This run uses the IHP SG13G2 PDK with a modified .lib file. The gates' delay, capacitance and power values were changed, so the results differ from those of the original IHP SG13G2. The other PDK files (.lef, .gds, wire RC) are unchanged.

## src/rtl/mem_port_arbiter.sv

```systemverilog
// mem_port_arbiter
//   Shares one single-port instruction/data memory between instruction fetch
//   (if_*) and the memory-stage data access (dm_*). Only one bus transaction
//   is ever outstanding. Data accesses win arbitration unless fetch has been
//   waiting STARVE_MAX cycles.
//
// Handshake rules:
//   Requesters raise xx_req and hold it, with stable address and data, until
//   xx_done pulses for one cycle. In the done cycle xx_req still carries the
//   old request, so it is not eligible for arbitration. The bus accepts a
//   request in any cycle with mem_req && mem_ready. mem_* are held stable
//   until then. For a read, mem_rvalid/mem_rdata arrive at least one cycle
//   after acceptance.
//
// Ports:
//   clk, rst            clock (rising edge), asynchronous active-high reset
//   if_req/if_addr      fetch request and address
//   if_kill             flush of the current fetch; its data is discarded
//   if_rdata/if_done    fetched word and one-cycle completion pulse
//   dm_req/dm_we/dm_addr/dm_wdata/dm_be   data request (store when dm_we=1)
//   dm_rdata/dm_done    load data and one-cycle completion pulse
//   mem_*               memory bus (request side, ready, read return)
//   stall_f/stall_m     combinational stall requests to the hazard unit
//   fsm_state           current FSM state (encoding below)
//   starve_count        fetch starvation counter
//
// Optional build macro ARB_PERF_EN adds perf_if_grants, perf_dm_grants and
// perf_conflicts (32-bit, wrapping) counters.
//
// fsm_state encoding: 0 IDLE, 1 IF_ADDR, 2 IF_DATA, 3 DM_ADDR, 4 DM_DATA.
module mem_port_arbiter #(
  parameter int AW         = 32,
  parameter int DW         = 32,
  parameter int STARVE_MAX = 4
) (
  input  logic                               clk,
  input  logic                               rst,
  input  logic                               if_req,
  input  logic [AW-1:0]                      if_addr,
  input  logic                               if_kill,
  output logic [DW-1:0]                      if_rdata,
  output logic                               if_done,
  input  logic                               dm_req,
  input  logic                               dm_we,
  input  logic [AW-1:0]                      dm_addr,
  input  logic [DW-1:0]                      dm_wdata,
  input  logic [DW/8-1:0]                    dm_be,
  output logic [DW-1:0]                      dm_rdata,
  output logic                               dm_done,
  output logic                               mem_req,
  output logic                               mem_we,
  output logic [AW-1:0]                      mem_addr,
  output logic [DW-1:0]                      mem_wdata,
  output logic [DW/8-1:0]                    mem_be,
  input  logic                               mem_ready,
  input  logic                               mem_rvalid,
  input  logic [DW-1:0]                      mem_rdata,
  output logic                               stall_f,
  output logic                               stall_m,
`ifdef ARB_PERF_EN
  output logic [31:0]                        perf_if_grants,
  output logic [31:0]                        perf_dm_grants,
  output logic [31:0]                        perf_conflicts,
`endif
  output logic [2:0]                         fsm_state,
  output logic [$clog2(STARVE_MAX+1)-1:0]    starve_count
);

  localparam logic [2:0] S_IDLE    = 3'd0;
  localparam logic [2:0] S_IF_ADDR = 3'd1;
  localparam logic [2:0] S_IF_DATA = 3'd2;
  localparam logic [2:0] S_DM_ADDR = 3'd3;
  localparam logic [2:0] S_DM_DATA = 3'd4;

  localparam int              SW         = $clog2(STARVE_MAX + 1);
  localparam logic [SW-1:0]   STARVE_LIM = SW'(STARVE_MAX);
  localparam logic [DW/8-1:0] BE_ALL     = '1;

  logic [2:0]    state;
  logic [SW-1:0] starve_cnt;
  logic          drop;        // current fetch was flushed; discard its data

  logic if_elig;
  logic dm_elig;
  logic grant_dm;
  logic grant_if;
  logic in_if;
  logic accept;

  always_comb begin
    if_elig  = if_req && !if_done;
    dm_elig  = dm_req && !dm_done;
    // Data wins unless fetch is also waiting and has hit the starvation limit.
    grant_dm = (state == S_IDLE) && dm_elig &&
               (!if_elig || (starve_cnt < STARVE_LIM));
    grant_if = (state == S_IDLE) && if_elig && !grant_dm;
    in_if    = (state == S_IF_ADDR) || (state == S_IF_DATA);
    accept   = mem_req && mem_ready;
  end

  assign stall_f      = if_elig;
  assign stall_m      = dm_elig;
  assign fsm_state    = state;
  assign starve_count = starve_cnt;

  always_ff @(posedge clk or posedge rst) begin
    if (rst) begin
      state      <= S_IDLE;
      starve_cnt <= '0;
      drop       <= 1'b0;
      mem_req    <= 1'b0;
      mem_we     <= 1'b0;
      mem_addr   <= '0;
      mem_wdata  <= '0;
      mem_be     <= '0;
      if_rdata   <= '0;
      dm_rdata   <= '0;
      if_done    <= 1'b0;
      dm_done    <= 1'b0;
    end else begin
      if_done <= 1'b0;
      dm_done <= 1'b0;

      // Starvation counter: entry to IF_ADDR takes precedence over counting.
      if (grant_if) begin
        starve_cnt <= '0;
      end else if (if_elig && !in_if && (starve_cnt < STARVE_LIM)) begin
        starve_cnt <= starve_cnt + 1'b1;
      end

      case (state)
        S_IDLE: begin
          if (grant_dm) begin
            state     <= S_DM_ADDR;
            mem_req   <= 1'b1;
            mem_we    <= dm_we;
            mem_addr  <= dm_addr;
            mem_wdata <= dm_wdata;
            mem_be    <= dm_be;
          end else if (grant_if) begin
            state    <= S_IF_ADDR;
            mem_req  <= 1'b1;
            mem_we   <= 1'b0;
            mem_addr <= if_addr;
            mem_be   <= BE_ALL;
          end
        end

        S_IF_ADDR: begin
          if (if_kill) drop <= 1'b1;
          if (accept) begin
            mem_req <= 1'b0;
            state   <= S_IF_DATA;
          end
        end

        S_IF_DATA: begin
          if (mem_rvalid) begin
            // A kill in the same cycle as the data also discards it.
            if (!drop && !if_kill) begin
              if_rdata <= mem_rdata;
              if_done  <= 1'b1;
            end
            drop  <= 1'b0;
            state <= S_IDLE;
          end else if (if_kill) begin
            drop <= 1'b1;
          end
        end

        S_DM_ADDR: begin
          if (accept) begin
            mem_req <= 1'b0;
            if (mem_we) begin
              // Stores complete on acceptance; there is no read return.
              dm_done <= 1'b1;
              state   <= S_IDLE;
            end else begin
              state <= S_DM_DATA;
            end
          end
        end

        S_DM_DATA: begin
          if (mem_rvalid) begin
            dm_rdata <= mem_rdata;
            dm_done  <= 1'b1;
            state    <= S_IDLE;
          end
        end

        default: begin
          state   <= S_IDLE;
          mem_req <= 1'b0;
          drop    <= 1'b0;
        end
      endcase
    end
  end

`ifdef ARB_PERF_EN
  always_ff @(posedge clk or posedge rst) begin
    if (rst) begin
      perf_if_grants <= '0;
      perf_dm_grants <= '0;
      perf_conflicts <= '0;
    end else begin
      if (grant_if) perf_if_grants <= perf_if_grants + 32'd1;
      if (grant_dm) perf_dm_grants <= perf_dm_grants + 32'd1;
      if ((state == S_IDLE) && if_elig && dm_elig)
        perf_conflicts <= perf_conflicts + 32'd1;
    end
  end
`endif

endmodule

```

## config.mk

```make
export PLATFORM = ihp-sg13g2
export DESIGN_NAME = mem_port_arbiter
export DESIGN_NICKNAME = d
export VERILOG_FILES = /design/src/rtl/mem_port_arbiter.sv
export SDC_FILE = /design/constraint.sdc
export NUM_CORES = 1
export LEC_CHECK = 0
export BUFFER_PORTS_ARGS = -buffer_cell sg13g2_buf_2
export CORE_MARGIN = 22
export CORE_UTILIZATION = 45
export DETAILED_ROUTE_END_ITERATION = 12
export GPL_ROUTABILITY_DRIVEN = 0
export LIB_FILES = /design/modified/sg13g2_stdcell_typ_1p20V_25C.lib
export PLACE_DENSITY = 0.85
export SYNTH_ARGS = -nofsm -noshare
export SYNTH_HDL_FRONTEND = slang
export SYNTH_SLANG_ARGS = --single-unit
```

## constraint.sdc

```tcl
create_clock -name clk -period 4.8 [get_ports clk]
set_clock_uncertainty 0.05 [all_clocks]
set_input_delay 1.44 -clock clk [delete_from_list [all_inputs] [get_ports clk]]
set_output_delay 1.44 -clock clk [all_outputs]
set_load 0.01 [all_outputs]
```

## ihp-sg13g2_excerpts/config.mk

```make
# Some lines of ihp-sg13g2/config.mk
# A value set with ?= is a default, which the design's own settings replace.
export DONT_USE_CELLS += \
sg13g2_lgcp_1 \
sg13g2_sighold \
sg13g2_slgcp_1 \
sg13g2_dfrbp_2
export IO_PLACER_V ?= Metal2
export IO_PLACER_H ?= Metal3
export MIN_ROUTING_LAYER    ?= Metal2
export MAX_ROUTING_LAYER    ?= Metal5
```

## ihp-sg13g2_excerpts/tech.lef

```lef
# Some lines of ihp-sg13g2/lef/sg13g2_tech.lef
LAYER Metal1
  TYPE ROUTING ;
  DIRECTION HORIZONTAL ;
  PITCH 0.42 ;
  WIDTH 0.16 ;
END Metal1
LAYER Metal2
  TYPE ROUTING ;
  DIRECTION VERTICAL ;
  PITCH 0.48 ;
  WIDTH 0.20 ;
END Metal2
LAYER Metal3
  TYPE ROUTING ;
  DIRECTION HORIZONTAL ;
  PITCH 0.42 ;
  WIDTH 0.20 ;
END Metal3
LAYER Metal4
  TYPE ROUTING ;
  DIRECTION VERTICAL ;
  PITCH 0.48 ;
  WIDTH 0.20 ;
END Metal4
LAYER Metal5
  TYPE ROUTING ;
  DIRECTION HORIZONTAL ;
  PITCH 0.42 ;
  WIDTH 0.20 ;
END Metal5
# Some lines of ihp-sg13g2/lef/sg13g2_stdcell.lef
SITE CoreSite
  CLASS CORE ;
  SIZE 0.48 BY 3.78 ;
END CoreSite
```

## ihp-sg13g2_excerpts/setRC.tcl

```tcl
# Some lines of ihp-sg13g2/setRC.tcl
# kohm/um and pF/um, for estimates until the routed wires are extracted.
set_layer_rc -layer Metal2 -resistance 2.53519E-03 -capacitance 1.69121E-04
set_layer_rc -layer Metal3 -resistance 1.54329E-03 -capacitance 1.82832E-04
set_layer_rc -layer Metal4 -resistance 6.31424E-04 -capacitance 1.66454E-04
set_layer_rc -layer Metal5 -resistance 6.84051E-04 -capacitance 8.57431E-05
set_wire_rc -signal -resistance 2.07259E-03 -capacitance 1.73072E-04
set_wire_rc -clock -resistance 2.48603E-03 -capacitance 1.44812E-04
```

## ihp-sg13g2_excerpts/modified/cells.lib

```liberty
/* Modified .lib (not the original IHP SG13G2 values) */
/* An excerpt, not the whole library; the values are the modified ones that the flow read. Cells:
   for some kinds of gate, the type with the most total area after synthesis of run 1. It also
   covers part of the worst setup path after synthesis of run 1. Delay tables are given for some
   arcs of that path, cut to the rows and columns near its slews and loads. The other tables are
   samples, cut to their first index points. Other cells, attributes and tables are omitted. */
/* /design/modified/sg13g2_stdcell_typ_1p20V_25C.lib (modified) */
library (sg13g2_stdcell_typ_1p20V_25C) {
  delay_model : table_lookup;
  capacitive_load_unit (1,pf);
  leakage_power_unit : "1pW";
  time_unit : "1ns";
  voltage_unit : "1V";
  input_threshold_pct_fall : 50;
  input_threshold_pct_rise : 50;
  nom_voltage : 1.2;
  output_threshold_pct_fall : 50;
  output_threshold_pct_rise : 50;
  slew_lower_threshold_pct_fall : 20;
  slew_lower_threshold_pct_rise : 20;
  slew_upper_threshold_pct_fall : 80;
  slew_upper_threshold_pct_rise : 80;
  power_lut_template (POWER_7x7ds1) {
    variable_1 : input_transition_time;
    variable_2 : total_output_net_capacitance;
  }
  lu_table_template (TIMING_DELAY_7x7ds1) {
    variable_1 : input_net_transition;
    variable_2 : total_output_net_capacitance;
  }
  power_lut_template (passive_POWER_7x1ds1) {
    variable_1 : input_transition_time;
  }
  cell (sg13g2_a21o_1) {
    area : 12.7008;
    cell_leakage_power : 99.7265;
    pin (X) {
      direction : "output";
      function : "((A1*A2)+B1)";
      timing () {
        related_pin : "A1";
        timing_sense : positive_unate;
        timing_type : combinational;
        cell_rise (TIMING_DELAY_7x7ds1) {
          index_1 ("0.0186, 0.0966, 0.174");
          index_2 ("0.001, 0.0234, 0.039");
          values ( \
            "0.0702688, 0.13177, 0.170062", \
            "0.101479, 0.163089, 0.201362", \
            "0.123598, 0.186185, 0.224488" \
          );
        }
      }
    }
    pin (A1) {
      direction : "input";
      capacitance : 0.00277193;
    }
    pin (A2) {
      direction : "input";
      capacitance : 0.00286349;
    }
    pin (B1) {
      direction : "input";
      capacitance : 0.00268426;
    }
  }
  cell (sg13g2_and2_1) {
    area : 9.072;
    cell_leakage_power : 110.088;
    pin (X) {
      direction : "output";
      function : "(A*B)";
      timing () {
        related_pin : "A";
        timing_sense : positive_unate;
        timing_type : combinational;
        cell_rise (TIMING_DELAY_7x7ds1) {
          index_1 ("0.0186, 0.0966");
          index_2 ("0.001, 0.0234, 0.039");
          values ( \
            "0.0324858, 0.0661902, 0.0876046", \
            "0.0482587, 0.0824401, 0.103817" \
          );
        }
      }
    }
    pin (A) {
      direction : "input";
      capacitance : 0.0021866;
    }
    pin (B) {
      direction : "input";
      capacitance : 0.00218106;
    }
  }
  cell (sg13g2_buf_2) {
    area : 9.072;
    pin (X) {
      direction : "output";
      function : "A";
      timing () {
        related_pin : "A";
        timing_sense : positive_unate;
        timing_type : combinational;
        cell_rise (TIMING_DELAY_7x7ds1) {
          index_1 ("0.0186, 0.0966");
          index_2 ("0.001, 0.0468");
          values ( \
            "0.0291555, 0.065625", \
            "0.0486244, 0.085656" \
          );
        }
      }
    }
    pin (A) {
      direction : "input";
      capacitance : 0.00256687;
    }
  }
  cell (sg13g2_buf_4) {
    area : 14.5152;
    cell_leakage_power : 188.918;
    pin (X) {
      direction : "output";
      function : "A";
      internal_power () {
        related_pin : "A";
        rise_power (POWER_7x7ds1) {
          index_1 ("0.0186, 0.0966");
          index_2 ("0.001, 0.0936, 0.156");
          values ( \
            "0.0175797, 0.0193153, 0.0194535", \
            "0.0173222, 0.0185326, 0.0188317" \
          );
        }
      }
    }
    pin (A) {
      direction : "input";
      capacitance : 0.00362811;
    }
  }
  cell (sg13g2_dfrbpq_1) {
    area : 48.9888;
    cell_leakage_power : 423.728;
    pin (Q) {
      direction : "output";
      function : "IQ";
      timing () {
        related_pin : "CLK";
        timing_sense : non_unate;
        timing_type : rising_edge;
        cell_rise (TIMING_DELAY_7x7ds1) {
          index_1 ("0.0186, 0.0966, 0.174");
          index_2 ("0.001, 0.0234, 0.039");
          values ( \
            "0.101603, 0.144011, 0.172167", \
            "0.126024, 0.168806, 0.197037", \
            "0.142709, 0.185413, 0.213636" \
          );
        }
      }
    }
    pin (CLK) {
      direction : "input";
      capacitance : 0.00213265;
      internal_power () {
        rise_power (passive_POWER_7x1ds1) {
          index_1 ("0.0186, 0.0966, 0.174");
          values ( \
            "0.0106049, 0.0102341, 0.0102594" \
          );
        }
      }
    }
    pin (D) {
      direction : "input";
      capacitance : 0.00109311;
    }
    pin (RESET_B) {
      direction : "input";
      capacitance : 0.00391673;
    }
    ff (IQ,IQN) {
      clear : "RESET_B'";
      clocked_on : "CLK";
      next_state : "D";
    }
  }
  cell (sg13g2_inv_1) {
    area : 5.4432;
    cell_leakage_power : 46.6224;
    pin (Y) {
      direction : "output";
      function : "!(A)";
      timing () {
        related_pin : "A";
        timing_sense : negative_unate;
        timing_type : combinational;
        cell_rise (TIMING_DELAY_7x7ds1) {
          index_1 ("0.0186, 0.0966");
          index_2 ("0.001, 0.0234, 0.039");
          values ( \
            "0.010488, 0.0432974, 0.0653499", \
            "0.020315, 0.0649633, 0.0878944" \
          );
        }
      }
    }
    pin (A) {
      direction : "input";
      capacitance : 0.00215059;
    }
  }
  cell (sg13g2_mux2_1) {
    area : 18.144;
    cell_leakage_power : 145.34;
    pin (X) {
      direction : "output";
      function : "(!S*A0)+(S*A1)";
      timing () {
        related_pin : "A0";
        timing_sense : positive_unate;
        timing_type : combinational;
        cell_rise (TIMING_DELAY_7x7ds1) {
          index_1 ("0.0186, 0.0966");
          index_2 ("0.001, 0.0234, 0.039");
          values ( \
            "0.0482127, 0.0913093, 0.118398", \
            "0.0698852, 0.113185, 0.140333" \
          );
        }
      }
      internal_power () {
        related_pin : "S";
        rise_power (POWER_7x7ds1) {
          index_1 ("0.0186, 0.0966, 0.174");
          index_2 ("0.001, 0.0234");
          values ( \
            "0.0087137, 0.00907908", \
            "0.00862601, 0.00897286", \
            "0.00859606, 0.00887494" \
          );
        }
      }
    }
    pin (A0) {
      direction : "input";
      capacitance : 0.00255811;
    }
    pin (A1) {
      direction : "input";
      capacitance : 0.00265384;
    }
    pin (S) {
      direction : "input";
      capacitance : 0.00464629;
    }
  }
  cell (sg13g2_nand2_1) {
    area : 7.2576;
    cell_leakage_power : 52.8096;
    pin (Y) {
      direction : "output";
      function : "!(A*B)";
      timing () {
        related_pin : "A";
        timing_sense : negative_unate;
        timing_type : combinational;
        cell_rise (TIMING_DELAY_7x7ds1) {
          index_1 ("0.0186, 0.0966, 0.174");
          index_2 ("0.001, 0.0234");
          values ( \
            "0.0204462, 0.0781743", \
            "0.039335, 0.116562", \
            "0.0487614, 0.146977" \
          );
        }
      }
    }
    pin (A) {
      direction : "input";
      capacitance : 0.00225103;
    }
    pin (B) {
      direction : "input";
      capacitance : 0.00232293;
    }
  }
  cell (sg13g2_nor2b_1) {
    area : 9.072;
    pin (Y) {
      direction : "output";
      function : "!(A+!B_N)";
      timing () {
        related_pin : "B_N";
        timing_sense : positive_unate;
        timing_type : combinational;
        cell_rise (TIMING_DELAY_7x7ds1) {
          index_1 ("0.0186, 0.0966");
          index_2 ("0.001, 0.0234");
          values ( \
            "0.0654204, 0.184911", \
            "0.0959404, 0.215656" \
          );
        }
      }
    }
    pin (A) {
      direction : "input";
      capacitance : 0.00225108;
    }
    pin (B_N) {
      direction : "input";
      capacitance : 0.00174477;
    }
  }
  cell (sg13g2_nor3_1) {
    area : 9.072;
    cell_leakage_power : 55.1488;
    pin (Y) {
      direction : "output";
      function : "!(A+B+C)";
    }
    pin (A) {
      direction : "input";
      capacitance : 0.00231845;
    }
    pin (B) {
      direction : "input";
      capacitance : 0.00232714;
    }
    pin (C) {
      direction : "input";
      capacitance : 0.00223205;
    }
  }
  cell (sg13g2_o21ai_1) {
    area : 9.072;
    cell_leakage_power : 106.378;
    pin (Y) {
      direction : "output";
      function : "!((A1+A2)*B1)";
      timing () {
        related_pin : "A1";
        timing_sense : negative_unate;
        timing_type : combinational;
        cell_rise (TIMING_DELAY_7x7ds1) {
          index_1 ("0.0186, 0.0966, 0.174");
          index_2 ("0.001, 0.0234, 0.039");
          values ( \
            "0.0401049, 0.134176, 0.19859", \
            "0.057209, 0.153619, 0.218203", \
            "0.0683304, 0.170259, 0.235079" \
          );
        }
      }
    }
    pin (A1) {
      direction : "input";
      capacitance : 0.00320297;
    }
    pin (A2) {
      direction : "input";
      capacitance : 0.00317357;
    }
    pin (B1) {
      direction : "input";
      capacitance : 0.00304915;
    }
  }
  cell (sg13g2_or3_1) {
    area : 12.7008;
    cell_leakage_power : 92.6615;
    pin (X) {
      direction : "output";
      function : "(A+B+C)";
      timing () {
        related_pin : "A";
        timing_sense : positive_unate;
        timing_type : combinational;
        cell_rise (TIMING_DELAY_7x7ds1) {
          index_1 ("0.0186, 0.0966, 0.174");
          index_2 ("0.001, 0.0234");
          values ( \
            "0.0574552, 0.117655", \
            "0.0938434, 0.154395", \
            "0.118583, 0.180106" \
          );
        }
      }
    }
    pin (A) {
      direction : "input";
      capacitance : 0.00267206;
    }
    pin (B) {
      direction : "input";
      capacitance : 0.00260346;
    }
    pin (C) {
      direction : "input";
      capacitance : 0.00247517;
    }
  }
  cell (sg13g2_xor2_1) {
    area : 14.5152;
    cell_leakage_power : 103.498;
    pin (X) {
      direction : "output";
      function : "(A^B)";
      timing () {
        related_pin : "A";
        timing_sense : non_unate;
        timing_type : combinational;
        cell_rise (TIMING_DELAY_7x7ds1) {
          index_1 ("0.0186, 0.0966, 0.174");
          index_2 ("0.001, 0.0234, 0.039");
          values ( \
            "0.046981, 0.152534, 0.224826", \
            "0.0698717, 0.179014, 0.251542", \
            "0.08388, 0.201304, 0.274439" \
          );
        }
      }
    }
    pin (A) {
      direction : "input";
      capacitance : 0.00597508;
    }
    pin (B) {
      direction : "input";
      capacitance : 0.00534103;
    }
  }
}
```

(results with the modified .lib)
---- Cells and area after synthesis of run 1, for the excerpt's cell types ----
cells by type
  cell                           count  total area (um^2)
  dfrbpq_1                       143    7005.4
  mux2_1                         160    2903.0
  buf_4                          12     174.2
  o21ai_1                        10     90.7
  inv_1                          16     87.1
  a21o_1                         6      76.2
  buf_2                          7      63.5
  nand2_1                        6      43.5
  nor3_1                         3      27.2
  or3_1                          2      25.4
  and2_1                         2      18.1
  xor2_1                         1      14.5
  nor2b_1                        1      9.1
  types not in the excerpt (17)  36     486.1
  all cells                      405    11024.1

---- Slew, load and delay along the worst setup path after synthesis of run 1 ----
Ideal clock, no wire load.
start of the path
  path kind ............................... input to output
  arrival at the input port ............... 1.4400 ns
arcs
  cell     arc     edges       input slew (ns)  fanout  load capacitance (pF)  cell delay (ns)
  nor2b_1  B_N->Y  rise->rise  0.0000           1       0.0026                 0.0667
  buf_2    A->X    rise->rise  0.0391           9       0.0367                 0.0628
end of the path
  data arrival time ....................... 1.5695 ns
  data required time ...................... 3.3100 ns
  path slack .............................. 1.7405 ns

(results with the modified .lib)
==> results of run 1 <==
[per-stage QoR]
stage	power (mW)	cell area, µm²	hold WS (ns)	worst slack (ns)
6_report	5.26	15200	0.136	1.67
5_1_grt	5.49	15200	0.146	1.65
4_1_cts	5.31	15200	0.137	1.67
3_5_place_dp	3.90	13500	0.134	1.67
3_3_place_gp	3.84	13500	0.131	1.68
2_1_floorplan	3.27	11000	0.122	1.74
[layer usage]
layer | share of wire | up-vias | global-route usage
Metal1 | - | 2278 | -
Metal3 | 0.45 | 35 | 0.138
Metal4 | 0.0051 | 0 | 0
Metal5 | 0 | - | 0
Metal2 | 0.54 | 2047 | 0.212
[registers in the layout, indices dropped and copies added (netlist names)]
name,count
dm_done,1
dm_rdata,32
drop,1
fsm_state,3
if_done,1
if_rdata,32
mem_addr,32
mem_be,4
mem_req,1
mem_wdata,32
mem_we,1
starve_count,3
[logic make-up after synthesis]
kind of cell	Yosys count	share of synthesized area
buf+inv	42	0.0449
flops	143	0.635
simple gates	31	0.0286
xor+xnor	1	0.00132
mux	160	0.263
compound gates	28	0.0263
[final cells by class]
cell class	count	area, µm²
Sequential cell	143	7010
Clock buffer	64	1610
Fill cell	1143	9020
Inverter	16	87.1
Multi-Input combinational cell	220	3520
Timing Repair Buffer	333	2930
[final timing paths]
check	cells after the start	slack (ns)	endpoint	start
max	4	1.67	stall_f	if_req
max in group asynchronous	7	2.82	mem_wdata[18]	rst
min in group asynchronous	2	1.37	mem_addr[5]	rst
min	2	0.14	mem_be[1]	mem_be[1]
max reg2reg	7	3.55	if_rdata[12]	fsm_state[1]
min reg2reg	2	0.14	mem_be[1]	mem_be[1]
[power breakdown]
part,switching (mW),internal (mW),total (mW)
sequential,0.209,2.34,2.55
combinational,0.584,0.746,1.33
clock,0.382,0.998,1.38
[placed cells by master (no fill, tap or decap), types with 3 or more instances in the layout]
master    synthesis  layout
mux2_1          160     160
nand2b_1          4       4
buf_16            1      16
dfrbpq_1        143     143
buf_2             7     283
buf_1             1      65
a21oi_1           6       6
inv_1            16      16
a22oi_1           5       5
nand2_1           6       6
buf_8             5      33
a21o_1            6       6
nor3_1            3       3
o21ai_1          10      10
[critical path, stage by stage]
cell,delay [ns]
buf_2,0.03
nand2b_2,0.06
inv_1,0.06
buf_2,0.05
==> flow_metrics.env, run 1 <==
export IMPL_drt_wirelength_per_cell_um=33.9
export IMPL_setup_tns_final_ns=0
export IMPL_io_pins=284
export IMPL_powerDensity_nw_per_um2=347
export IMPL_n_antenna_cell=0
export IMPL_synth_seq_cells=143
export IMPL_wirelength_um=26300
export IMPL_grt_first_pass_wirelength_um=37900
export IMPL_synth_most_common_cell="mux2_1"
export IMPL_outcome="finished, violations left"
export IMPL_min_period_ns=3.13
export IMPL_clockRootBuffer="buf_8"
export IMPL_antenna_found_initial=0
export IMPL_synth_top_area_cell="dfrbpq_1"
export IMPL_vias_per_cell=5.62
export IMPL_tightest_slew_ns=0.491
export IMPL_yosysWarnings=1
export IMPL_num_rows=41
export IMPL_drt_iter0_drc=128
export IMPL_num_tap_cells=0
export IMPL_syn_area_per_cell_um2=27.2
export IMPL_path_class="in -> out"
export IMPL_vias=4360
export IMPL_max_freq_mhz=320
export IMPL_worst_ep_required_time_ns=3.31
export IMPL_cts_path_max_buffers=3
export IMPL_slew_headroom=0.804
export IMPL_stdcell_count=776
export IMPL_dp_cells=712
export IMPL_port_buffers=283
export IMPL_dieHeight_um=201
export IMPL_drv_fanout=1
export IMPL_cts_resized=0
export IMPL_cap_violations=0
export IMPL_die_w_um=201
export IMPL_ant_nets=0
export IMPL_drc_errors=0
export IMPL_synth_fp_nets=545
export IMPL_nets=903
export IMPL_post_route_cells_drive_above_1_share=0.436
export IMPL_fin_crit_sh=0.651
export IMPL_seq_area_frac_synth=0.635
export IMPL_synth_area_top_cells="dfrbpq_1, mux2_1, buf_4"
export IMPL_worstHoldPathType="reg -> reg"
export IMPL_insertion_delay_ns=0.17
export IMPL_violations="fanout limit"
export IMPL_synth_top_flop_cell="dfrbpq_1"
export IMPL_initial_utilization=0.456
export IMPL_maxSlewViolCount=0
export IMPL_cp_arrival_ns=1.64
export IMPL_ys_types=30
export IMPL_grt_pass1_vias=4949
export IMPL_setup_violations=0
export IMPL_p_leak_nw=362
export IMPL_core_area_um2=24200
export IMPL_ys_top_cells_by_count="mux2_1, dfrbpq_1, inv_1"
export IMPL_fin_util=0.627
export IMPL_grtUsageTotal=0.0854
export IMPL_clkSinkCount=143
export IMPL_postCtsHoldBufs=0
export IMPL_metal4_wirelength_um=133
export IMPL_grt_start_max_net_pins=17
export IMPL_htreeDepth=5
export IMPL_cts_setup_buffers=0
export IMPL_dpl_hpwl_um=21400
export IMPL_endpoint_kind="output port"
export IMPL_wl_metal2_um=14200
export IMPL_clk_pin_slew_ns=0.01
export IMPL_hold_violations=0
export IMPL_startpoint_type="input port"
export IMPL_numCtsBuffers=49
export IMPL_peakVddDrop_uv=3650
export IMPL_fp_dieArea_um2=40200
export IMPL_wl_metal3_um=11900
export IMPL_overflow=0
export IMPL_tritoncts="done"
export IMPL_netlist_area_leader_share=0.635
export IMPL_synthCells=405
export IMPL_rsz0062_at_grt="false"
export IMPL_crit_fanout=6
export IMPL_area_delta_synth_final_pct=37.5
export IMPL_netlist_area_um2=11000
export IMPL_drt_first_pass_iters=4
Note: power is estimated with default switching activity, not from simulation.
==> inputs of run 2 (changes only) <==
==> constraint.sdc (replaced) <==
create_clock -name clk -period 2.9 [get_ports clk]
set_clock_uncertainty 0.05 [all_clocks]
set_input_delay 0.87 -clock clk [delete_from_list [all_inputs] [get_ports clk]]
set_output_delay 0.87 -clock clk [all_outputs]
set_load 0.01 [all_outputs]
(results with the modified .lib)
==> run 2 against run 1 <==
The run still ends with fanout limit unresolved; sequential share of layout area is essentially flat; die area is the same; setup slack lost 0.77 ns; clock power grew 67%; design area is essentially flat; largest power group unchanged; non-clock buffer count shrank 1; total power grew 66%; global-route usage grew 0.30 points; combinational power grew 65%; sequential power grew 66%.
==> flow_metrics.env, run 2 (synthesis results as in run 1) <==
export IMPL_critPathBufInv=3
export IMPL_min_period_ns=2.00
export IMPL_hold_path_startpoint="mem_be[2]"
export IMPL_ant_nets=0
export IMPL_clk_pin_slew_ns=0.01
export IMPL_whs_ns=0.137
export IMPL_grt_pass1_vias=4955
export IMPL_path_cells="buf_2, nand2b_2, inv_1, buf_2"
export IMPL_cts_setup_buffers=0
export IMPL_cp_arrival_ns=1.08
export IMPL_grtUsageTotal=0.0883
export IMPL_n_antenna_cell=0
export IMPL_max_freq_mhz=501
export IMPL_drt_iter0_drc=113
export IMPL_rsz0062_at_grt="false"
export IMPL_crit_fanout=6
export IMPL_nets=902
export IMPL_setup_violations=0
export IMPL_crit_slowest_cell="nand2b_2"
export IMPL_violations="fanout limit"
export IMPL_r2r_end="if_rdata[14]"
export IMPL_drt_wirelength_per_cell_um=35.0
export IMPL_cap_violations=0
export IMPL_slowest_delay_ns=0.06
export IMPL_vias=4480
export IMPL_tightest_slew_ns=0.426
export IMPL_die_w_um=201
export IMPL_numCtsBuffers=49
export IMPL_clockRootBuffer="buf_8"
export IMPL_htreeDepth=5
export IMPL_endpoint_kind="output port"
export IMPL_layout_commonest_cell="buf_2"
export IMPL_tritoncts="done"
export IMPL_worstHoldPathType="reg -> reg"
export IMPL_grt_first_pass_wirelength_um=38900
export IMPL_slew_headroom=0.830
export IMPL_area_delta_synth_final_pct=37.4
export IMPL_hold_violations=0
export IMPL_fp_dieArea_um2=40200
export IMPL_worst_ep_required_time_ns=1.98
export IMPL_drv_fanout=1
export IMPL_worstHoldPathCells=2
export IMPL_num_tap_cells=0
export IMPL_drt_first_pass_iters=5
export IMPL_p_leak_nw=366
export IMPL_reg2reg_slack_ns=1.76
export IMPL_cp_num_cells=4
export IMPL_startpoint_type="input port"
export IMPL_clkSinkCount=143
export IMPL_wirelength_um=27100
export IMPL_maxSlewViolCount=0
export IMPL_postCtsHoldBufs=0
export IMPL_setup_tns_final_ns=0
export IMPL_peakVddDrop_uv=9260
export IMPL_metal4_wirelength_um=300
export IMPL_dieHeight_um=201
export IMPL_r2r_start="fsm_state[1]"
export IMPL_final_cell_mix="buf_2, mux2_1, dfrbpq_1"
export IMPL_grt_start_max_net_pins=17
export IMPL_initial_utilization=0.456
export IMPL_fin_crit_sh=0.689
export IMPL_num_rows=41
export IMPL_port_buffers=283
export IMPL_dpl_hpwl_um=21800
export IMPL_core_area_um2=24200
export IMPL_powerDensity_nw_per_um2=576
export IMPL_wl_metal2_um=14600
export IMPL_io_pins=284
export IMPL_wl_metal3_um=12200
export IMPL_vias_per_cell=5.78
export IMPL_path_common_cell="buf_2"
export IMPL_min_to="mem_be[2]"
export IMPL_cts_resized=0
export IMPL_rr_worst_depth=6
export IMPL_drc_errors=0
export IMPL_path_class="in -> out"
export IMPL_cp_top_family="buffers and inverters"
export IMPL_antenna_found_initial=0
export IMPL_cts_path_max_buffers=3
export IMPL_post_route_cells_drive_above_1_share=0.436
export IMPL_insertion_delay_ns=0.17
export IMPL_overflow=0
export IMPL_outcome="finished, violations left"
==> run 2: per-layer routing <==
| metal | track usage | up-vias | share of wire |
|---|---|---|---|
| Metal5 | 0 | - | 0 |
| Metal4 | 0 | 0 | 0.011 |
| Metal3 | 0.140 | 56 | 0.45 |
| Metal2 | 0.223 | 2145 | 0.54 |
| Metal1 | - | 2279 | - |
==> run 2: worst reg2reg max path: stages, from the launching register on <==
cell and delay [ns]:
dfrbpq_1 0.14, buf_1 0.07, nor2b_2 0.10, nand4_1 0.37, buf_1 0.13, buf_1 0.10, mux2_1 0.10
==> run 2: layout make-up <==
class	count	area [µm²]
repair buffers	332	2920
clock buffers	64	1610
flip-flops and latches	143	7010
inverters	16	87.1
multi-input cells	220	3520
fillers	1109	9020
==> run 2: worst max-delay path by stage <==
stage / from / to / slack [ns]
after floorplan: rst / dm_done / 0.93
after global placement: if_req / stall_f / 0.93
after detailed placement: if_req / stall_f / 0.90
after CTS: if_req / stall_f / 0.90
after global routing: if_req / stall_f / 0.88
final: if_req / stall_f / 0.90
==> run 2: per-stage QoR <==
stage / std cells / setup slack [ns] / instance area [µm²] / power, mW / utilization
final: 775 / 0.903 / 15200 / 8.73 / 0.627
after global routing: 775 / 0.880 / 15200 / 9.10 / 0.627
after CTS: 775 / 0.903 / 15200 / 8.78 / 0.627
after detailed placement: 711 / 0.905 / 13500 / 6.45 / 0.560
after global placement: 711 / 0.927 / 13500 / 6.36 / 0.560
after floorplan: 405 / 0.930 / 11000 / 5.42 / -
==> run 2: power breakdown <==
part	switching, mW	total [mW]	internal [mW]
Combinational	0.962	2.20	1.23
Sequential	0.351	4.23	3.87
Clock	0.650	2.30	1.65
Total	1.96	8.73	6.76
==> inputs of run 3 (changes only) <==
--- a/config.mk
+++ b/config.mk
@@ -5,13 +5,14 @@
 export SDC_FILE = /design/constraint.sdc
 export NUM_CORES = 1
 export LEC_CHECK = 0
+export ABC_AREA = 1
 export BUFFER_PORTS_ARGS = -buffer_cell sg13g2_buf_2
 export CORE_MARGIN = 22
-export CORE_UTILIZATION = 45
+export CORE_UTILIZATION = 44
 export DETAILED_ROUTE_END_ITERATION = 12
 export GPL_ROUTABILITY_DRIVEN = 0
 export LIB_FILES = /design/modified/sg13g2_stdcell_typ_1p20V_25C.lib
-export PLACE_DENSITY = 0.85
+export PLACE_DENSITY = 0.87
 export SYNTH_ARGS = -nofsm -noshare
 export SYNTH_HDL_FRONTEND = slang
 export SYNTH_SLANG_ARGS = --single-unit
==> constraint.sdc (replaced) <==
create_clock -name clk -period 1.8 [get_ports clk]
set_clock_uncertainty 0.05 [all_clocks]
set_input_delay 0.54 -clock clk [delete_from_list [all_inputs] [get_ports clk]]
set_output_delay 0.54 -clock clk [all_outputs]
set_load 0.01 [all_outputs]
(results with the modified .lib)
==> run 3 against run 2 <==
The run still ends with fanout limit unresolved; synthesized cell count is 19% higher; combinational power is 55% higher; clock power is 61% higher; total power is 58% higher; sequential power is 58% higher; setup slack worse by 0.40 ns; sequential share of layout area is 0.16 points lower; critical endpoint unchanged; largest cell class unchanged.
==> flow_metrics.env, run 3 <==
export IMPL_outcome="finished, violations left"
export IMPL_violations="fanout limit"
export IMPL_startpoint_type="input port"
export IMPL_netlist_area_um2=11000
export IMPL_core_area_um2=24500
export IMPL_grtUsageTotal=0.0883
export IMPL_num_rows=41
export IMPL_io_pins=284
export IMPL_initial_utilization=0.449
export IMPL_tightest_slew_ns=0.177
export IMPL_muxShareOfSynthArea=0.158
export IMPL_reg2reg_slack_ns=0.87
export IMPL_dpl_hpwl_um=22100
export IMPL_nets=991
export IMPL_drt_wirelength_per_cell_um=31.8
export IMPL_path_common_cell="buf_2"
export IMPL_postCtsHoldBufs=0
export IMPL_synth_most_common_cell="dfrbpq_1"
export IMPL_netlist_area_leader_share=0.637
export IMPL_final_cell_mix="buf_2, dfrbpq_1, mux2_1"
export IMPL_synth_comb_area_leader="multiplexers"
export IMPL_endpoint_kind="output port"
export IMPL_synth_seq_cells=143
export IMPL_crit_slowest_cell="nand2_1"
export IMPL_syn_area_per_cell_um2=22.9
export IMPL_fin_util=0.621
export IMPL_clkSinkCount=143
export IMPL_ys_top_cells_by_count="dfrbpq_1, mux2_1, o21ai_1"
export IMPL_fin_crit_sh=0.722
export IMPL_setup_tns_final_ns=0
export IMPL_stdcell_count=864
export IMPL_port_buffers=283
export IMPL_vias_per_cell=5.60
export IMPL_whs_ns=0.126
export IMPL_max_freq_mhz=770
export IMPL_n_antenna_cell=0
export IMPL_cts_path_max_buffers=3
export IMPL_synth_compound_area_share=0.0708
export IMPL_vias=4840
export IMPL_drc_errors=0
export IMPL_path_class="in -> out"
export IMPL_drv_fanout=1
export IMPL_cp_arrival_ns=0.71
export IMPL_drt_iter0_drc=271
export IMPL_clockRootBuffer="buf_8"
export IMPL_cap_violations=0
export IMPL_grt_pass1_vias=5017
export IMPL_drt_first_pass_iters=4
export IMPL_synth_top_area_cell="dfrbpq_1"
export IMPL_overflow=0
export IMPL_synthCells=481
export IMPL_wl_metal3_um=11400
export IMPL_antenna_found_initial=0
export IMPL_fill_cells=1174
export IMPL_grt_first_pass_wirelength_um=39800
export IMPL_cts_resized=0
export IMPL_min_period_ns=1.30
export IMPL_stdcell_area_um2=15200
export IMPL_fp_dieArea_um2=40800
export IMPL_cts_setup_buffers=0
export IMPL_setup_violations=0
export IMPL_slowest_delay_ns=0.07
export IMPL_wl_metal2_um=15500
export IMPL_powerDensity_nw_per_um2=908
export IMPL_num_tap_cells=0
export IMPL_slew_headroom=0.930
export IMPL_die_w_um=202
export IMPL_tritoncts="done"
export IMPL_synth_top_flop_cell="dfrbpq_1"
export IMPL_insertion_delay_ns=0.17
export IMPL_dieHeight_um=202
export IMPL_dp_cells=800
export IMPL_htreeDepth=5
export IMPL_rsz0062_at_grt="false"
export IMPL_peakVddDrop_uv=14700
export IMPL_path_cells="buf_2, nand2_1, inv_1, buf_2"
export IMPL_crit_fanout=3
export IMPL_grt_start_max_net_pins=17
export IMPL_synthXorXnorAreaFrac=0
export IMPL_layout_commonest_cell="buf_2"
export IMPL_area_delta_synth_final_pct=38.3
export IMPL_synth_fp_nets=621
export IMPL_synth_area_top_cells="dfrbpq_1, mux2_1, o21ai_1"
export IMPL_post_route_cells_drive_above_1_share=0.398
export IMPL_hold_violations=0
export IMPL_p_leak_nw=371
export IMPL_ys_types=20
export IMPL_numCtsBuffers=49
export IMPL_metal4_wirelength_um=532
export IMPL_placed_area_um2=13600
export IMPL_ant_nets=0
export IMPL_worst_ep_required_time_ns=1.21
export IMPL_maxSlewViolCount=0
export IMPL_yosys_area_share_simple=0.0799
export IMPL_clk_pin_slew_ns=0.01
export IMPL_yosysWarnings=1
export IMPL_worstHoldPathType="reg -> reg"
export IMPL_wirelength_um=27500
export IMPL_seq_area_frac_synth=0.637
==> run 3: power by group <==
| part | switching, mW | internal (mW) |
|---|---|---|
| Clock | 1.05 | 2.66 |
| Sequential | 0.509 | 6.17 |
| Combinational | 1.71 | 1.69 |
| Total | 3.27 | 10.5 |
==> run 3: cell type report <==
class | instances | area [µm²] | share of cell area
Sequential cell | 143 | 7010 | 0.461
Clock buffer | 64 | 1610 | 0.106
Inverter | 27 | 147 | 0.00967
Multi-Input combinational cell | 283 | 3400 | 0.224
Timing Repair Buffer | 347 | 3040 | 0.200
==> run 3: logic make-up (layout without fill, tap and decap cells) <==
group	after synthesis	in the layout
multiplexers	96	96
buffers and inverters	55	438
AND/OR/NAND/NOR	104	104
AO/OA/AOI/OAI	83	83
flip-flops	143	143
==> run 3: worst paths after layout <==
kind	endpoint	startpoint	cells past startpoint
min in group asynchronous	if_rdata[30]	rst	3
max in group asynchronous	if_rdata[23]	rst	6
setup reg to reg	mem_addr[29]	fsm_state[0]	10
hold / removal	drop	drop	2
setup / recovery	stall_f	if_req	4
hold reg to reg	drop	drop	2
==> run 3: per-layer routing <==
metal	vias up	part of all wire	global-route usage
Metal2	2263	0.56	0.234
Metal1	2490	-	-
Metal3	87	0.42	0.130
Metal4	0	0.019	0.00172
Metal5	-	0	0
==> run 3: critical path: cells and delay by family <==
| kind | cells | cell delay, ns |
|---|---|---|
| simple gates | 1 | 0.07 |
| buf+inv | 3 | 0.10 |
==> run 3: metrics by stage <==
stage | power (mW) | setup slack (ns)
after CTS | 13.9 | 0.501
after detailed placement | 10.1 | 0.427
after global routing | 14.4 | 0.482
after floorplan | 8.46 | 0.160
final | 13.8 | 0.501
after global placement | 9.95 | 0.476
